==> src/rtl/rca_acc_pkg.sv <==
// rca_acc_pkg: shared types, constants and sizing helper for the frame accumulator
package rca_acc_pkg;

   typedef enum logic [1:0] {S_ACCEPT, S_ADD, S_OUT} acc_state_t;

   localparam int BYTE_W = 8;

   function automatic int cnt_width(input int max_ops);
      return $clog2(max_ops + 1);
   endfunction

endpackage

==> src/rtl/rca_2op_8bit.sv <==
// rca_2op_8bit: combinational 8-bit ripple-carry adder, S[8] is the carry out
module rca_2op_8bit (
   input  logic [7:0] A,
   input  logic [7:0] B,
   input  logic       Cin,
   output logic [8:0] S
);

   logic [8:0] c;

   assign c[0] = Cin;

   for (genvar i = 0; i < 8; i++) begin : g_fa
      assign S[i]   = A[i] ^ B[i] ^ c[i];
      assign c[i+1] = (A[i] & B[i]) | (c[i] & (A[i] ^ B[i]));
   end

   assign S[8] = c[8];

endmodule

==> src/rtl/rca_frame_accumulator.sv <==
// rca_frame_accumulator: sums a frame of bytes into an ACC_W accumulator, one adder byte per cycle
module rca_frame_accumulator
   import rca_acc_pkg::*;
#(
   parameter int ACC_BYTES = 2,
   parameter int MAX_OPS   = 16,
   localparam int ACC_W    = BYTE_W * ACC_BYTES,
   localparam int CNT_W    = cnt_width(MAX_OPS)
) (
   input  logic             clk,
   input  logic             rst,
   input  logic             in_valid,
   output logic             in_ready,
   input  logic [7:0]       in_data,
   input  logic             in_last,
   output logic             out_valid,
   input  logic             out_ready,
   output logic [ACC_W-1:0] out_sum,
   output logic             out_ovf,
   output logic [CNT_W-1:0] out_count
);

   localparam int IDX_W = (ACC_BYTES > 1) ? $clog2(ACC_BYTES) : 1;

   acc_state_t       state, state_n;
   logic [ACC_W-1:0] acc;
   logic             carry;
   logic [IDX_W-1:0] k;
   logic [7:0]       op;
   logic             last;
   logic             ovf;
   logic [CNT_W-1:0] count;
   logic [7:0]       a_byte;
   logic [7:0]       b_byte;
   logic             cin;
   logic [8:0]       s;
   logic             last_byte;

   assign last_byte = (k == IDX_W'(ACC_BYTES - 1));
   assign b_byte    = (k == '0) ? op : 8'h00;
   assign cin       = (k == '0) ? 1'b0 : carry;

   // select the accumulator byte currently being updated
   always_comb begin
      a_byte = '0;
      for (int i = 0; i < ACC_BYTES; i++)
         if (k == IDX_W'(i)) a_byte = acc[i*BYTE_W +: BYTE_W];
   end

   rca_2op_8bit u_add (
      .A   (a_byte),
      .B   (b_byte),
      .Cin (cin),
      .S   (s)
   );

   // state register
   always_ff @(posedge clk) begin
      if (rst) state <= S_ACCEPT;
      else     state <= state_n;
   end

   // next-state and handshake outputs
   always_comb begin
      state_n   = state;
      in_ready  = 1'b0;
      out_valid = 1'b0;
      case (state)
         S_ACCEPT: begin
            in_ready = 1'b1;
            if (in_valid) state_n = S_ADD;
         end
         S_ADD: if (last_byte) state_n = last ? S_OUT : S_ACCEPT;
         S_OUT: begin
            out_valid = 1'b1;
            if (out_ready) state_n = S_ACCEPT;
         end
         default: state_n = S_ACCEPT;
      endcase
   end

   // datapath: operand latch, byte-serial accumulate, sticky overflow, saturating count
   always_ff @(posedge clk) begin
      if (rst) begin
         acc   <= '0;
         carry <= 1'b0;
         k     <= '0;
         op    <= '0;
         last  <= 1'b0;
         ovf   <= 1'b0;
         count <= '0;
      end else begin
         case (state)
            S_ACCEPT: if (in_valid) begin
               op    <= in_data;
               last  <= in_last;
               k     <= '0;
               count <= (count == CNT_W'(MAX_OPS)) ? count : count + CNT_W'(1);
            end
            S_ADD: begin
               for (int i = 0; i < ACC_BYTES; i++)
                  if (k == IDX_W'(i)) acc[i*BYTE_W +: BYTE_W] <= s[7:0];
               carry <= s[8];
               if (last_byte) ovf <= ovf | s[8];
               else           k   <= k + IDX_W'(1);
            end
            S_OUT: if (out_ready) begin
               acc   <= '0;
               ovf   <= 1'b0;
               count <= '0;
               carry <= 1'b0;
            end
            default: ;
         endcase
      end
   end

   assign out_sum   = acc;
   assign out_ovf   = ovf;
   assign out_count = count;

endmodule

==> config.mk <==
export PLATFORM = ihp-sg13g2
export DESIGN_NAME = rca_frame_accumulator
export DESIGN_NICKNAME = d
export VERILOG_FILES = /design/src/rtl/rca_acc_pkg.sv /design/src/rtl/rca_2op_8bit.sv /design/src/rtl/rca_frame_accumulator.sv
export SDC_FILE = /design/constraint.sdc
export NUM_CORES = 1
export LEC_CHECK = 0
export ABC_CLOCK_PERIOD_IN_PS = 3450
export BUFFER_PORTS_ARGS = -buffer_cell sg13g2_buf_2
export CORE_MARGIN = 24
export CORE_UTILIZATION = 44
export CTS_CLUSTER_DIAMETER = 60
export DETAILED_ROUTE_END_ITERATION = 12
export PLACE_DENSITY = 0.77
export SLEW_MARGIN = 10
export SYNTH_ARGS = -nofsm -noshare
export SYNTH_HDL_FRONTEND = slang
export SYNTH_HIERARCHICAL = 1
export SYNTH_SLANG_ARGS = --single-unit
==> constraint.sdc <==
create_clock -name clk -period 3.45 [get_ports clk]
set_input_delay 0.345 -clock clk [delete_from_list [all_inputs] [get_ports clk]]
set_output_delay 0.345 -clock clk [all_outputs]
set_load 0.02 [all_outputs]
==> After elaboration in Yosys (flattened, before gate mapping) <==
Cells that the tools add are included.
{ "word_totals": {"elab_cells": 96, "regBits": 35, "output_inout_bits": 24} }
{ "classes": {"n_mux": 25, "n_bitwise": 41, "eq_ne": 8, "n_addsub": 2, "n_reduce_logical": 11} }
{ "ops": {"columns": ["cell", "count"], "rows": [
  ["$mux W8", 4],
  ["$pmux W16 S2", 1],
  ["$and A1 B1 Y1", 16],
  ["$mux W16", 1],
  ["$xor A1 B1 Y1", 16],
  ["$mux W5", 3],
  ["$ne A2 B2 Y1 const B", 5],
  ["$pmux W5 S2", 1],
  ["$or A1 B1 Y1", 9],
  ["$reduce_and A3 Y1", 3],
  ["$mux W2", 4],
  ["$mux W1", 7],
  ["$pmux W1 S2", 3],
  ["$pmux W2 S3", 1],
  ["$reduce_and A2 Y1", 3],
  ["$reduce_bool A2 Y1", 3],
  ["$add A5 B1 Y5 const B", 1],
  ["$eq A5 B5 Y1 const B", 1],
  ["$reduce_and A4 Y1", 1],
  ["$eq A2 B1 Y1 const B", 1],
  ["$eq A2 B2 Y1 const B", 1],
  ["$logic_not A2 Y1", 1],
  ["$add A1 B1 Y1 const B", 1]
]} }

==> Logic depth before layout (Yosys ltp) <==
Gate-level depths: netlist of the first run.
{ "logic_depth": {"word_depth": 21, "depth_mapped": 12} }

==> Cells and area by module <==
The synthesis of the first run kept the hierarchy.
{ "by_module_without_submodules": {"columns": ["module", "cells_per_inst", "n_inst", "area_per_inst_um2"], "rows": [
  ["rca_frame_accumulator", 197, 1, 3247.4],
  ["rca_2op_8bit", 70, 1, 736.6]
]} }

==> Least setup slack after synthesis of the first run <==
Ideal clock, no wire load.
{ "synth_timing": {"path_kind": "flip-flop to flip-flop", "startpoint": "register k", "endpoint": "register carry", "arrival_time_ns": 1.543, "path_stages_with_launch": 12, "slack_ns": 1.786, "required_time_ns": 3.329, "period_less_slack_ns": 1.664, "path_cell_list": "dfrbpq_1 buf_8 buf_1 nor2b_1 nor2_1 or4_1 a22oi_1 a221oi_1 a21oi_1 inv_1 a221oi_1 nor2b_1"} }
{ "synth_between": {"elab_cells_between_ends": 36, "cone_classes": "mux: 4; bitwise: 32"} }
{ "synth_lines": {"columns": ["item", "line_no", "text"], "rows": [
  ["start, declared", "rca_frame_accumulator.sv:28", "logic [IDX_W-1:0] k;"],
  ["start signal, assigned", "rca_frame_accumulator.sv:105", "else k <= k + IDX_W'(1);"],
  ["$mux W8 *", "rca_frame_accumulator.sv:40", "assign b_byte = (k == '0) ? op : 8'h00;"],
  ["via b_byte[3]", "rca_frame_accumulator.sv:34", "logic [7:0] b_byte;"],
  ["$xor A1 B1 Y1", "rca_2op_8bit.sv:15", "assign c[i+1] = (A[i] & B[i]) | (c[i] & (A[i] ^ B[i]));"],
  ["$and A1 B1 Y1", "rca_2op_8bit.sv:15", null],
  ["$or A1 B1 Y1 *", "rca_2op_8bit.sv:15", null],
  ["$and A1 B1 Y1 *", "rca_2op_8bit.sv:15", null],
  ["$or A1 B1 Y1 *", "rca_2op_8bit.sv:15", null],
  ["$and A1 B1 Y1 *", "rca_2op_8bit.sv:15", null],
  ["$or A1 B1 Y1 *", "rca_2op_8bit.sv:15", null],
  ["$and A1 B1 Y1 *", "rca_2op_8bit.sv:15", null],
  ["$or A1 B1 Y1 *", "rca_2op_8bit.sv:15", null],
  ["$and A1 B1 Y1 *", "rca_2op_8bit.sv:15", null],
  ["$or A1 B1 Y1 *", "rca_2op_8bit.sv:15", null],
  ["via s[8]", "rca_frame_accumulator.sv:36", "logic [8:0] s;"],
  ["$pmux W1 S2 *", "rca_frame_accumulator.sv:93", "case (state)"],
  ["end signal, assigned", "rca_frame_accumulator.sv:103", "carry <= s[8];"],
  ["end, declared", "rca_frame_accumulator.sv:27", "logic carry;"]
]} }
The timed path passes the listed nets; every way through them passes the cells marked *.
A chain may end at the register's enable or synchronous reset.

==> Final worst setup path of the first run <==
{ "layout_timing": {"startpoint": "register k", "endpoint": "register carry"} }
{ "layout_between": {"elab_cells_between_ends": 36, "cone_classes": "mux: 4; bitwise: 32"} }
{ "layout_lines": {"columns": ["item", "line_no"], "rows": [
  ["$mux W8 *", "rca_frame_accumulator.sv:40"],
  ["via b_byte[2]", "rca_frame_accumulator.sv:34"],
  ["$xor A1 B1 Y1", "rca_2op_8bit.sv:15"],
  ["$and A1 B1 Y1", "rca_2op_8bit.sv:15"],
  ["$or A1 B1 Y1 *", "rca_2op_8bit.sv:15"],
  ["$and A1 B1 Y1 *", "rca_2op_8bit.sv:15"],
  ["$or A1 B1 Y1 *", "rca_2op_8bit.sv:15"],
  ["$and A1 B1 Y1 *", "rca_2op_8bit.sv:15"],
  ["$or A1 B1 Y1 *", "rca_2op_8bit.sv:15"],
  ["$and A1 B1 Y1 *", "rca_2op_8bit.sv:15"],
  ["$or A1 B1 Y1 *", "rca_2op_8bit.sv:15"],
  ["$and A1 B1 Y1 *", "rca_2op_8bit.sv:15"],
  ["$or A1 B1 Y1 *", "rca_2op_8bit.sv:15"],
  ["$and A1 B1 Y1 *", "rca_2op_8bit.sv:15"],
  ["$or A1 B1 Y1 *", "rca_2op_8bit.sv:15"],
  ["via s[8]", "rca_frame_accumulator.sv:36"],
  ["$pmux W1 S2 *", "rca_frame_accumulator.sv:93"]
]} }
Marks and branches as above.

==> results of run 1 <==
==> worst register-to-register path: stages (launching register included) <==
cell and delay [ps]:
dfrbpq_1 230, buf_1 160, nor2b_1 290, nor3_1 130, or4_1 200, a22oi_1 230
a221oi_1 150, a21oi_1 100, inv_1 60, a221oi_1 120, nor2b_1 120
==> cell families (layout without fill, tap and decap cells) <==
family          after synthesis  in the layout  share of synthesized area [%]
compound gates               59             59                           14.6
simple gates                124            124                           27.0
mux                           8              8                           3.64
xor+xnor                     15             15                           5.47
buf+inv                      25             75                           6.06
other cells                   1             35                          0.182
flops                        35             35                           43.0
==> worst min path at each step <==
stage          start        to  depth (start not counted)
3_3_place_gp   op[7]     op[7]                          2
6_report         rst  state[0]                          2
3_5_place_dp   op[2]     op[2]                          2
5_1_grt          rst  state[0]                          2
4_1_cts          rst  state[0]                          2
2_1_floorplan  op[0]     op[0]                          2
==> power by group through the flow <==
stage               clock [mW]  sequential, mW  combinational, mW
floorplan                    0           0.580             0.0722
global placement             0           0.580             0.0907
detailed placement           0           0.581             0.0924
CTS                      0.204           0.574             0.0928
global route             0.224           0.575              0.105
finish                   0.196           0.574             0.0931
==> routing by layer <==
layer	share of wire, %	up-vias
Metal1	-	1071
Metal2	51	893
Metal3	46	48
Metal4	3.4	0
Metal5	0	-
==> flip-flops by register name, summed over array words and instances (netlist names) <==
register and cells:
op 8, last 1, out_sum 16, out_ovf 1
state 2, k 1, carry 1, out_count 5
==> synth_stat cells (all sizes together) (2+ instances only) <==
cell	count	share of area [%]
nor3	13	3.1
inv	10	1.5
xnor2	13	4.7
and2	7	1.6
a21oi	29	6.7
buf	15	4.6
xor2	2	0.73
nand2b	6	1.5
and3	3	0.96
mux2	8	3.6
nor2b	14	3.3
or4	2	0.73
o21ai	13	3.0
nand4	5	1.4
a22oi	13	3.5
nor2	23	4.3
nand2	37	6.7
nand3	10	2.3
dfrbpq	35	43
a21o	2	0.64
a221oi	2	0.73
==> area by class of cell <==
cell class                      count  share of cell area [%]
Timing Repair Buffer               51                    9.38
Clock inverter                      5                   0.586
Sequential cell                    35                    36.9
Clock buffer                        9                    2.81
Multi-Input combinational cell    206                    43.5
Inverter                           10                    1.29
Tie cell                           35                    5.47
==> through the flow <==
| step | utilization (%) | hold slack, ps | area (µm²) | instances | power [mW] |
|---|---|---|---|---|---|
| 2_1_floorplan | - | 276 | 4230 | 301 | 0.653 |
| 3_3_place_gp | 52.0 | 291 | 4490 | 337 | 0.671 |
| 3_5_place_dp | 52.0 | 294 | 4490 | 337 | 0.673 |
| 4_1_cts | 53.9 | 272 | 4640 | 351 | 0.871 |
| 5_1_grt | 53.9 | 263 | 4640 | 351 | 0.904 |
| 6_report | 53.9 | 280 | 4640 | 351 | 0.863 |
==> results.toml, run 1 <==
[status]
status = "completed"

[worst_setup_path]
reg2regPathDepth = 10
crit_buf_inv = 2
r2r_slack_ps = 1530
cp_data_arrival_time_ps = 2030
r2r-end = "carry"
cp.required_ps = 3560
crit_slowest_cell = "nor2b_1"
crit_cells = 10
crit_fanout = 8
r2r_start = "k"
end_kind = "flop"
crit_type = "reg2reg"
cp_top_family = "simple AND/OR/NAND/NOR gates"
start_kind = "flop"
endpoint = "carry"
critPathLaunch = "k"
worstPathCellList = "buf_1 > nor2b_1 > nor3_1 > or4_1 > a22oi_1 > a221oi_1 > a21oi_1 > inv_1 > a221oi_1 > nor2b_1"
max_stage_delay_ps = 290

[logic_synthesis]
yosys.cell_types.count = 35
netlist_instances = 267
ys.warnings.count = 4
ys.flop_type = "dfrbpq_1"
avgSynthCellArea_um2 = 14.9
ys_seq_elements = 35
syn-cell-area_um2 = 3980
seq_area_frac_synth_pct = 43.0

[power_and_ir_drop]
clock_power_share_pct = 22.7
p_leak_nw = 259
power_density_nw_per_um2 = 186
power.internal_mw = 0.703
switchingPower_mw = 0.160
p_comb_share_pct = 10.8
ir_worst_vdd_uv = 3610
seq_power_share_pct = 66.5
switching_share_pct = 18.6

[clocking]
clockBufferDepth = 2
cts.hold.buffers_added = 0
clock_latency_ps = 230
cts_root_buffer = "buf_4"
cts_tree = "built"
path_clk_slew_ps = 40
htreeDepth = 3
post-cts-setup-buffer-count = 0
numCtsBuffers = 9
cts_resized = 0
clock_sinks = 35

[placed_design]
port_buffers = 36
post-place-ws_ps = 1530
gp_congestion = 0.472
dp_hpwl_um = 5970

[final_layout]
layout_common_cells = "nand2_1 (37), buf_2 (36), dfrbpq_1 (35), tiehi (35), a21oi_1 (28)"
num_antenna_cells = 0
seq_area_um2 = 1710
fin_nets = 361
fill_cells = 537
area_delta_synth_final_pct = 16.5
multi_input_area_um2 = 2020
layout-drive-gt1-share_pct = 14.5
layout_commonest_cell = "nand2_1"

[global_route]
metal4_usage_pct = 0
busiest_layer = "Metal2"
antenna_found_initial = 0
grt_use_metal3_pct = 8.78
overflow = 0
grt_max_degree = 9
grt_pass1_wl_um = 12200
use_metal2_pct = 13.2
grt_pass1_vias = 2095
grt_usage_pct = 5.38

[route]
wl_metal3_um = 3410
drt-metal2-wl_um = 3770
wl_per_cell_um = 21.2
drt_iter0_markers = 176
wl_um = 7430
post-route-drc-count = 0
postRouteAntennaNets = 0
metal4WireLength_um = 252
viasPerCell = 5.73
first_pass_iters = 4
vias = 2012

[die]
fp.dieW_um = 143
die-area_um2 = 20500
taps = 0
start_util_pct = 46.2
core_region_area_um2 = 8620
ioPinCount = 37
die_h_um = 143
rows = 24

[sta]
finalCriticalPeriod_ps = 1920
rsz0062_at_grt = "no"
hold_viol_final = 0
drv_fanout = 0
totalNegativeSetupSlack_ps = 0
skew_ps = 7.36
post-route-period-util_pct = 55.7
slew_viol_final = 0
setup_ws_ps = 1530
worst_slew_pin_slew_ps = 424
finalSetupViolCount = 0
slew-limit-headroom_pct = 83.1
max_freq_mhz = 520

[worst_hold_path]
hold_class = "in2reg"

[job]
drv_cap = 0
Note: power is estimated with default switching activity, not from simulation.
==> run 2: changes to the inputs <==
ABC_CLOCK_PERIOD_IN_PS = 1950   (was 3450)
clock period = 1.95 ns   (was 3.45 ns; I/O delays follow)
==> results.toml, run 2 (synthesis gave the netlist of run 1 again) <==
[placed_design]
post-place-ws_ps = 214
port_buffers = 36
dp_hpwl_um = 5820
gp_congestion = 0.471

[final_layout]
num_antenna_cells = 0
largest_reg_flops = 16
fin_nets = 364
area_delta_synth_final_pct = 17.1
layout_commonest_cell = "nand2_1"
layout_common_cells = "nand2_1 (37), buf_2 (36), dfrbpq_1 (35), tiehi (35), a21oi_1 (28)"
fill_cells = 519
layout-drive-gt1-share_pct = 14.4

[sta]
worst_slew_pin_slew_ps = 418
hold_viol_final = 0
drv_fanout = 0
max_freq_mhz = 564
finalCriticalPeriod_ps = 1770
finalSetupViolCount = 0
slew-limit-headroom_pct = 83.3
slew_viol_final = 0
totalNegativeSetupSlack_ps = 0
setup_ws_ps = 177
skew_ps = 5.13
post-route-period-util_pct = 90.9
rsz0062_at_grt = "no"

[clocking]
clock_latency_ps = 230
cts.hold.buffers_added = 0
htreeDepth = 3
clockBufferDepth = 2
clock_sinks = 35
post-cts-setup-buffer-count = 0
cts_resized = 0
numCtsBuffers = 9
path_clk_slew_ps = 40
cts_root_buffer = "buf_4"
cts_tree = "built"

[die]
die_h_um = 143
ioPinCount = 37
fp.dieW_um = 143
core_region_area_um2 = 8620
taps = 0
rows = 24
start_util_pct = 46.2
die-area_um2 = 20500

[route]
vias = 2018
wl_um = 7490
viasPerCell = 5.70
drt_iter0_markers = 167
post-route-drc-count = 0
first_pass_iters = 4
postRouteAntennaNets = 0
wl_per_cell_um = 21.1

[global_route]
grt_usage_pct = 5.28
grt_pass1_wl_um = 12000
grt_max_degree = 9
grt_pass1_vias = 2010
antenna_found_initial = 0
overflow = 0

[power_and_ir_drop]
power_density_nw_per_um2 = 329
finalPower_mw = 1.53
p_leak_nw = 260
seq_power_share_pct = 66.2
switching_share_pct = 18.8
p_comb_share_pct = 10.9
ir_worst_vdd_uv = 3170
clock_power_share_pct = 22.9
power.internal_mw = 1.24
switchingPower_mw = 0.289

[status]
status = "completed"

[worst_setup_path]
crit_fanout = 8
cp_data_arrival_time_ps = 1870
cp.required_ps = 2050
start_kind = "flop"
r2r_start = "k"
crit_type = "reg2reg"
critPathLaunch = "k"
end_kind = "flop"

[worst_hold_path]
hold_class = "in2reg"
hp-start = "in_data[5]"

[job]
drv_cap = 0
==> run 2: cell types whose count changed in the layout (fill, tap and decap cells not counted) <==
cell   delta
buf_1     +3
==> run 2: per-stage QoR <==
step	utilization (%)	hold WS (ps)	instances	area, µm²
after floorplan	-	276	301	4230
after global placement	52.3	284	340	4510
after detailed placement	52.3	291	340	4510
after CTS	54.1	127	354	4660
after global routing	54.1	119	354	4660
final	54.1	135	354	4660
==> run 2: cell type report <==
class / count / area, µm² / area share [%]
multi-input cells: 206 / 2020 / 43.3
flip-flops and latches: 35 / 1710 / 36.8
repair buffers: 54 / 457 / 9.80
tie cells: 35 / 254 / 5.45
clock buffers: 9 / 131 / 2.80
inverters: 10 / 59.9 / 1.28
clock inverters: 5 / 27.2 / 0.583
==> run 2: final timing paths <==
| path | to | slack, ps | depth (start not counted) |
|---|---|---|---|
| max | out_sum[15] | 180 | 10 |
| min | op[5] | 140 | 3 |
| max reg2reg | out_sum[15] | 180 | 10 |
| min reg2reg | op[4] | 300 | 2 |
==> run 2: per-layer routing <==
| metal | wire (µm) | up-vias | part of all wire [%] | GRT usage [%] |
|---|---|---|---|---|
| Metal3 | 3340 | 46 | 45 | 8.41 |
| Metal2 | 3950 | 891 | 53 | 13.2 |
| Metal4 | 202 | 2 | 2.7 | 0 |
| Metal5 | 2 | - | 0.027 | 0 |
| Metal1 | - | 1079 | - | - |
==> run 2: power groups by stage <==
stage / sequential (mW) / combinational (mW) / clock [mW]
2_1_floorplan: 1.03 / 0.128 / 0
3_3_place_gp: 1.03 / 0.162 / 0
3_5_place_dp: 1.03 / 0.165 / 0
4_1_cts: 1.02 / 0.166 / 0.365
5_1_grt: 1.02 / 0.187 / 0.396
6_report: 1.02 / 0.167 / 0.350
==> run 2: critical path, stage by stage, from the launching register on <==
cell      delay (ps)
dfrbpq_1         270
buf_1            170
mux2_1           250
nor3_1           160
or4_1            140
a22oi_1           90
buf_1            130
o21ai_1          120
xnor2_1          120
nand3_1          100
a21oi_1           90
==> run 3: changes to the inputs <==
CELL_PAD_IN_SITES_DETAIL_PLACEMENT = 1   (was unset)
CELL_PAD_IN_SITES_GLOBAL_PLACEMENT = 1   (was unset)
CORE_UTILIZATION = 45   (was 44)
PLACE_DENSITY = 0.94   (was 0.77)
==> results.toml, run 3 (synthesis gave the netlist of run 1 again) <==
[die]
die_h_um = 142
die-area_um2 = 20200
rows = 24
ioPinCount = 37
fp.dieW_um = 142
start_util_pct = 46.7
taps = 0
core_region_area_um2 = 8530

[sta]
finalCriticalPeriod_ps = 1780
post-route-period-util_pct = 91.4
finalSetupViolCount = 0
slew-limit-headroom_pct = 84.5
totalNegativeSetupSlack_ps = 0
max_freq_mhz = 561
hold_slack_ps = 96.4
slew_viol_final = 0
setup_ws_ps = 168
hold_viol_final = 0
skew_ps = 5.13
worst_slew_pin_slew_ps = 389
drv_fanout = 0

[worst_setup_path]
cp_top_family = "compound AO/OA/AOI/OAI gates"
start_kind = "flop"
reg2regPathDepth = 10
crit_cells = 10
end_kind = "flop"
crit_type = "reg2reg"
cp.required_ps = 2060
worst_path_most_repeated_cell = "a221oi_1"
max_stage_delay_ps = 240
crit_fanout = 8
crit_slowest_cell = "mux2_1"
worstPathCellList = "buf_2 > mux2_1 > nor3_2 > or4_1 > a22oi_1 > a221oi_1 > a21oi_1 > inv_1 > a221oi_1 > nor2b_1"
crit_buf_inv = 2
cp_data_arrival_time_ps = 1900

[clocking]
cts.hold.buffers_added = 0
numCtsBuffers = 9
cts_tree = "built"
path_clk_slew_ps = 40
clock_latency_ps = 230
clockBufferDepth = 2
cts_root_buffer = "buf_4"
clock_sinks = 35
cts_resized = 0
post-cts-setup-buffer-count = 0
htreeDepth = 3

[final_layout]
largest_reg_flops = 16
utilization_pct = 54.8
seq_area_um2 = 1710
area_delta_synth_final_pct = 17.5
layout_common_cells = "nand2_1 (37), buf_2 (37), dfrbpq_1 (35), tiehi (35), a21oi_1 (28)"
multi_input_area_um2 = 2020
fill_cells = 633
layout-drive-gt1-share_pct = 14.6
stdcell_area_um2 = 4680
fin_nets = 366
num_antenna_cells = 0

[power_and_ir_drop]
ir_worst_vdd_uv = 3180
power_density_nw_per_um2 = 330
p_leak_nw = 219

[placed_design]
dp_hpwl_um = 6730
port_buffers = 36
gp_congestion = 0.474
placed_area_um2 = 4500
post-place-ws_ps = 130

[global_route]
grt_pass1_wl_um = 13600
grt_pass1_vias = 2146
overflow = 0
antenna_found_initial = 0
grt_max_degree = 9
grt_usage_pct = 6.01

[route]
drt_iter0_markers = 141
first_pass_iters = 4
wl_per_cell_um = 23.8
post-route-drc-count = 0
viasPerCell = 5.83
wl_um = 8480
postRouteAntennaNets = 0
vias = 2074

[worst_hold_path]
hold_class = "in2reg"
hold_path_depth = 2

[status]
status = "completed"

[job]
drv_cap = 0
==> run 3: cell types whose count changed in the layout (fill, tap and decap cells not counted), sizes merged <==
cell / before / now
buf: 63 / 65
==> run 3: path summary, 6_finish.rpt <==
path	slack (ps)	end	start
hold / removal	100	out_count[3]	rst
hold reg to reg	300	op[6]	op[6]
setup / recovery	170	carry	k
setup reg to reg	170	carry	k
==> run 3: where the power goes <==
group,switching [mW],total [mW],internal (mW)
Clock,0.182,0.359,0.177
Sequential,0.0136,1.01,1.00
Combinational,0.105,0.171,0.0662
Total,0.301,1.55,1.24
==> run 3: area by class of cell <==
class,instances,share of cell area [%]
Multi-Input combinational cell,206,43.2
Sequential cell,35,36.6
Clock buffer,9,2.79
Timing Repair Buffer,56,10.1
Clock inverter,5,0.581
Inverter,10,1.28
Tie cell,35,5.43
==> run 3: through the flow <==
step	std cells	power, mW
final	356	1.55
after global routing	356	1.61
after CTS	353	1.56
after detailed placement	339	1.20
after global placement	339	1.19
after floorplan	301	1.15
==> run 3: metal layers <==
metal | global-route usage [%] | routed length [µm] | up-vias
Metal5 | 0 | 52 | -
Metal4 | 0 | 336 | 2
Metal3 | 8.99 | 3590 | 52
Metal2 | 15.9 | 4500 | 933
Metal1 | - | - | 1087
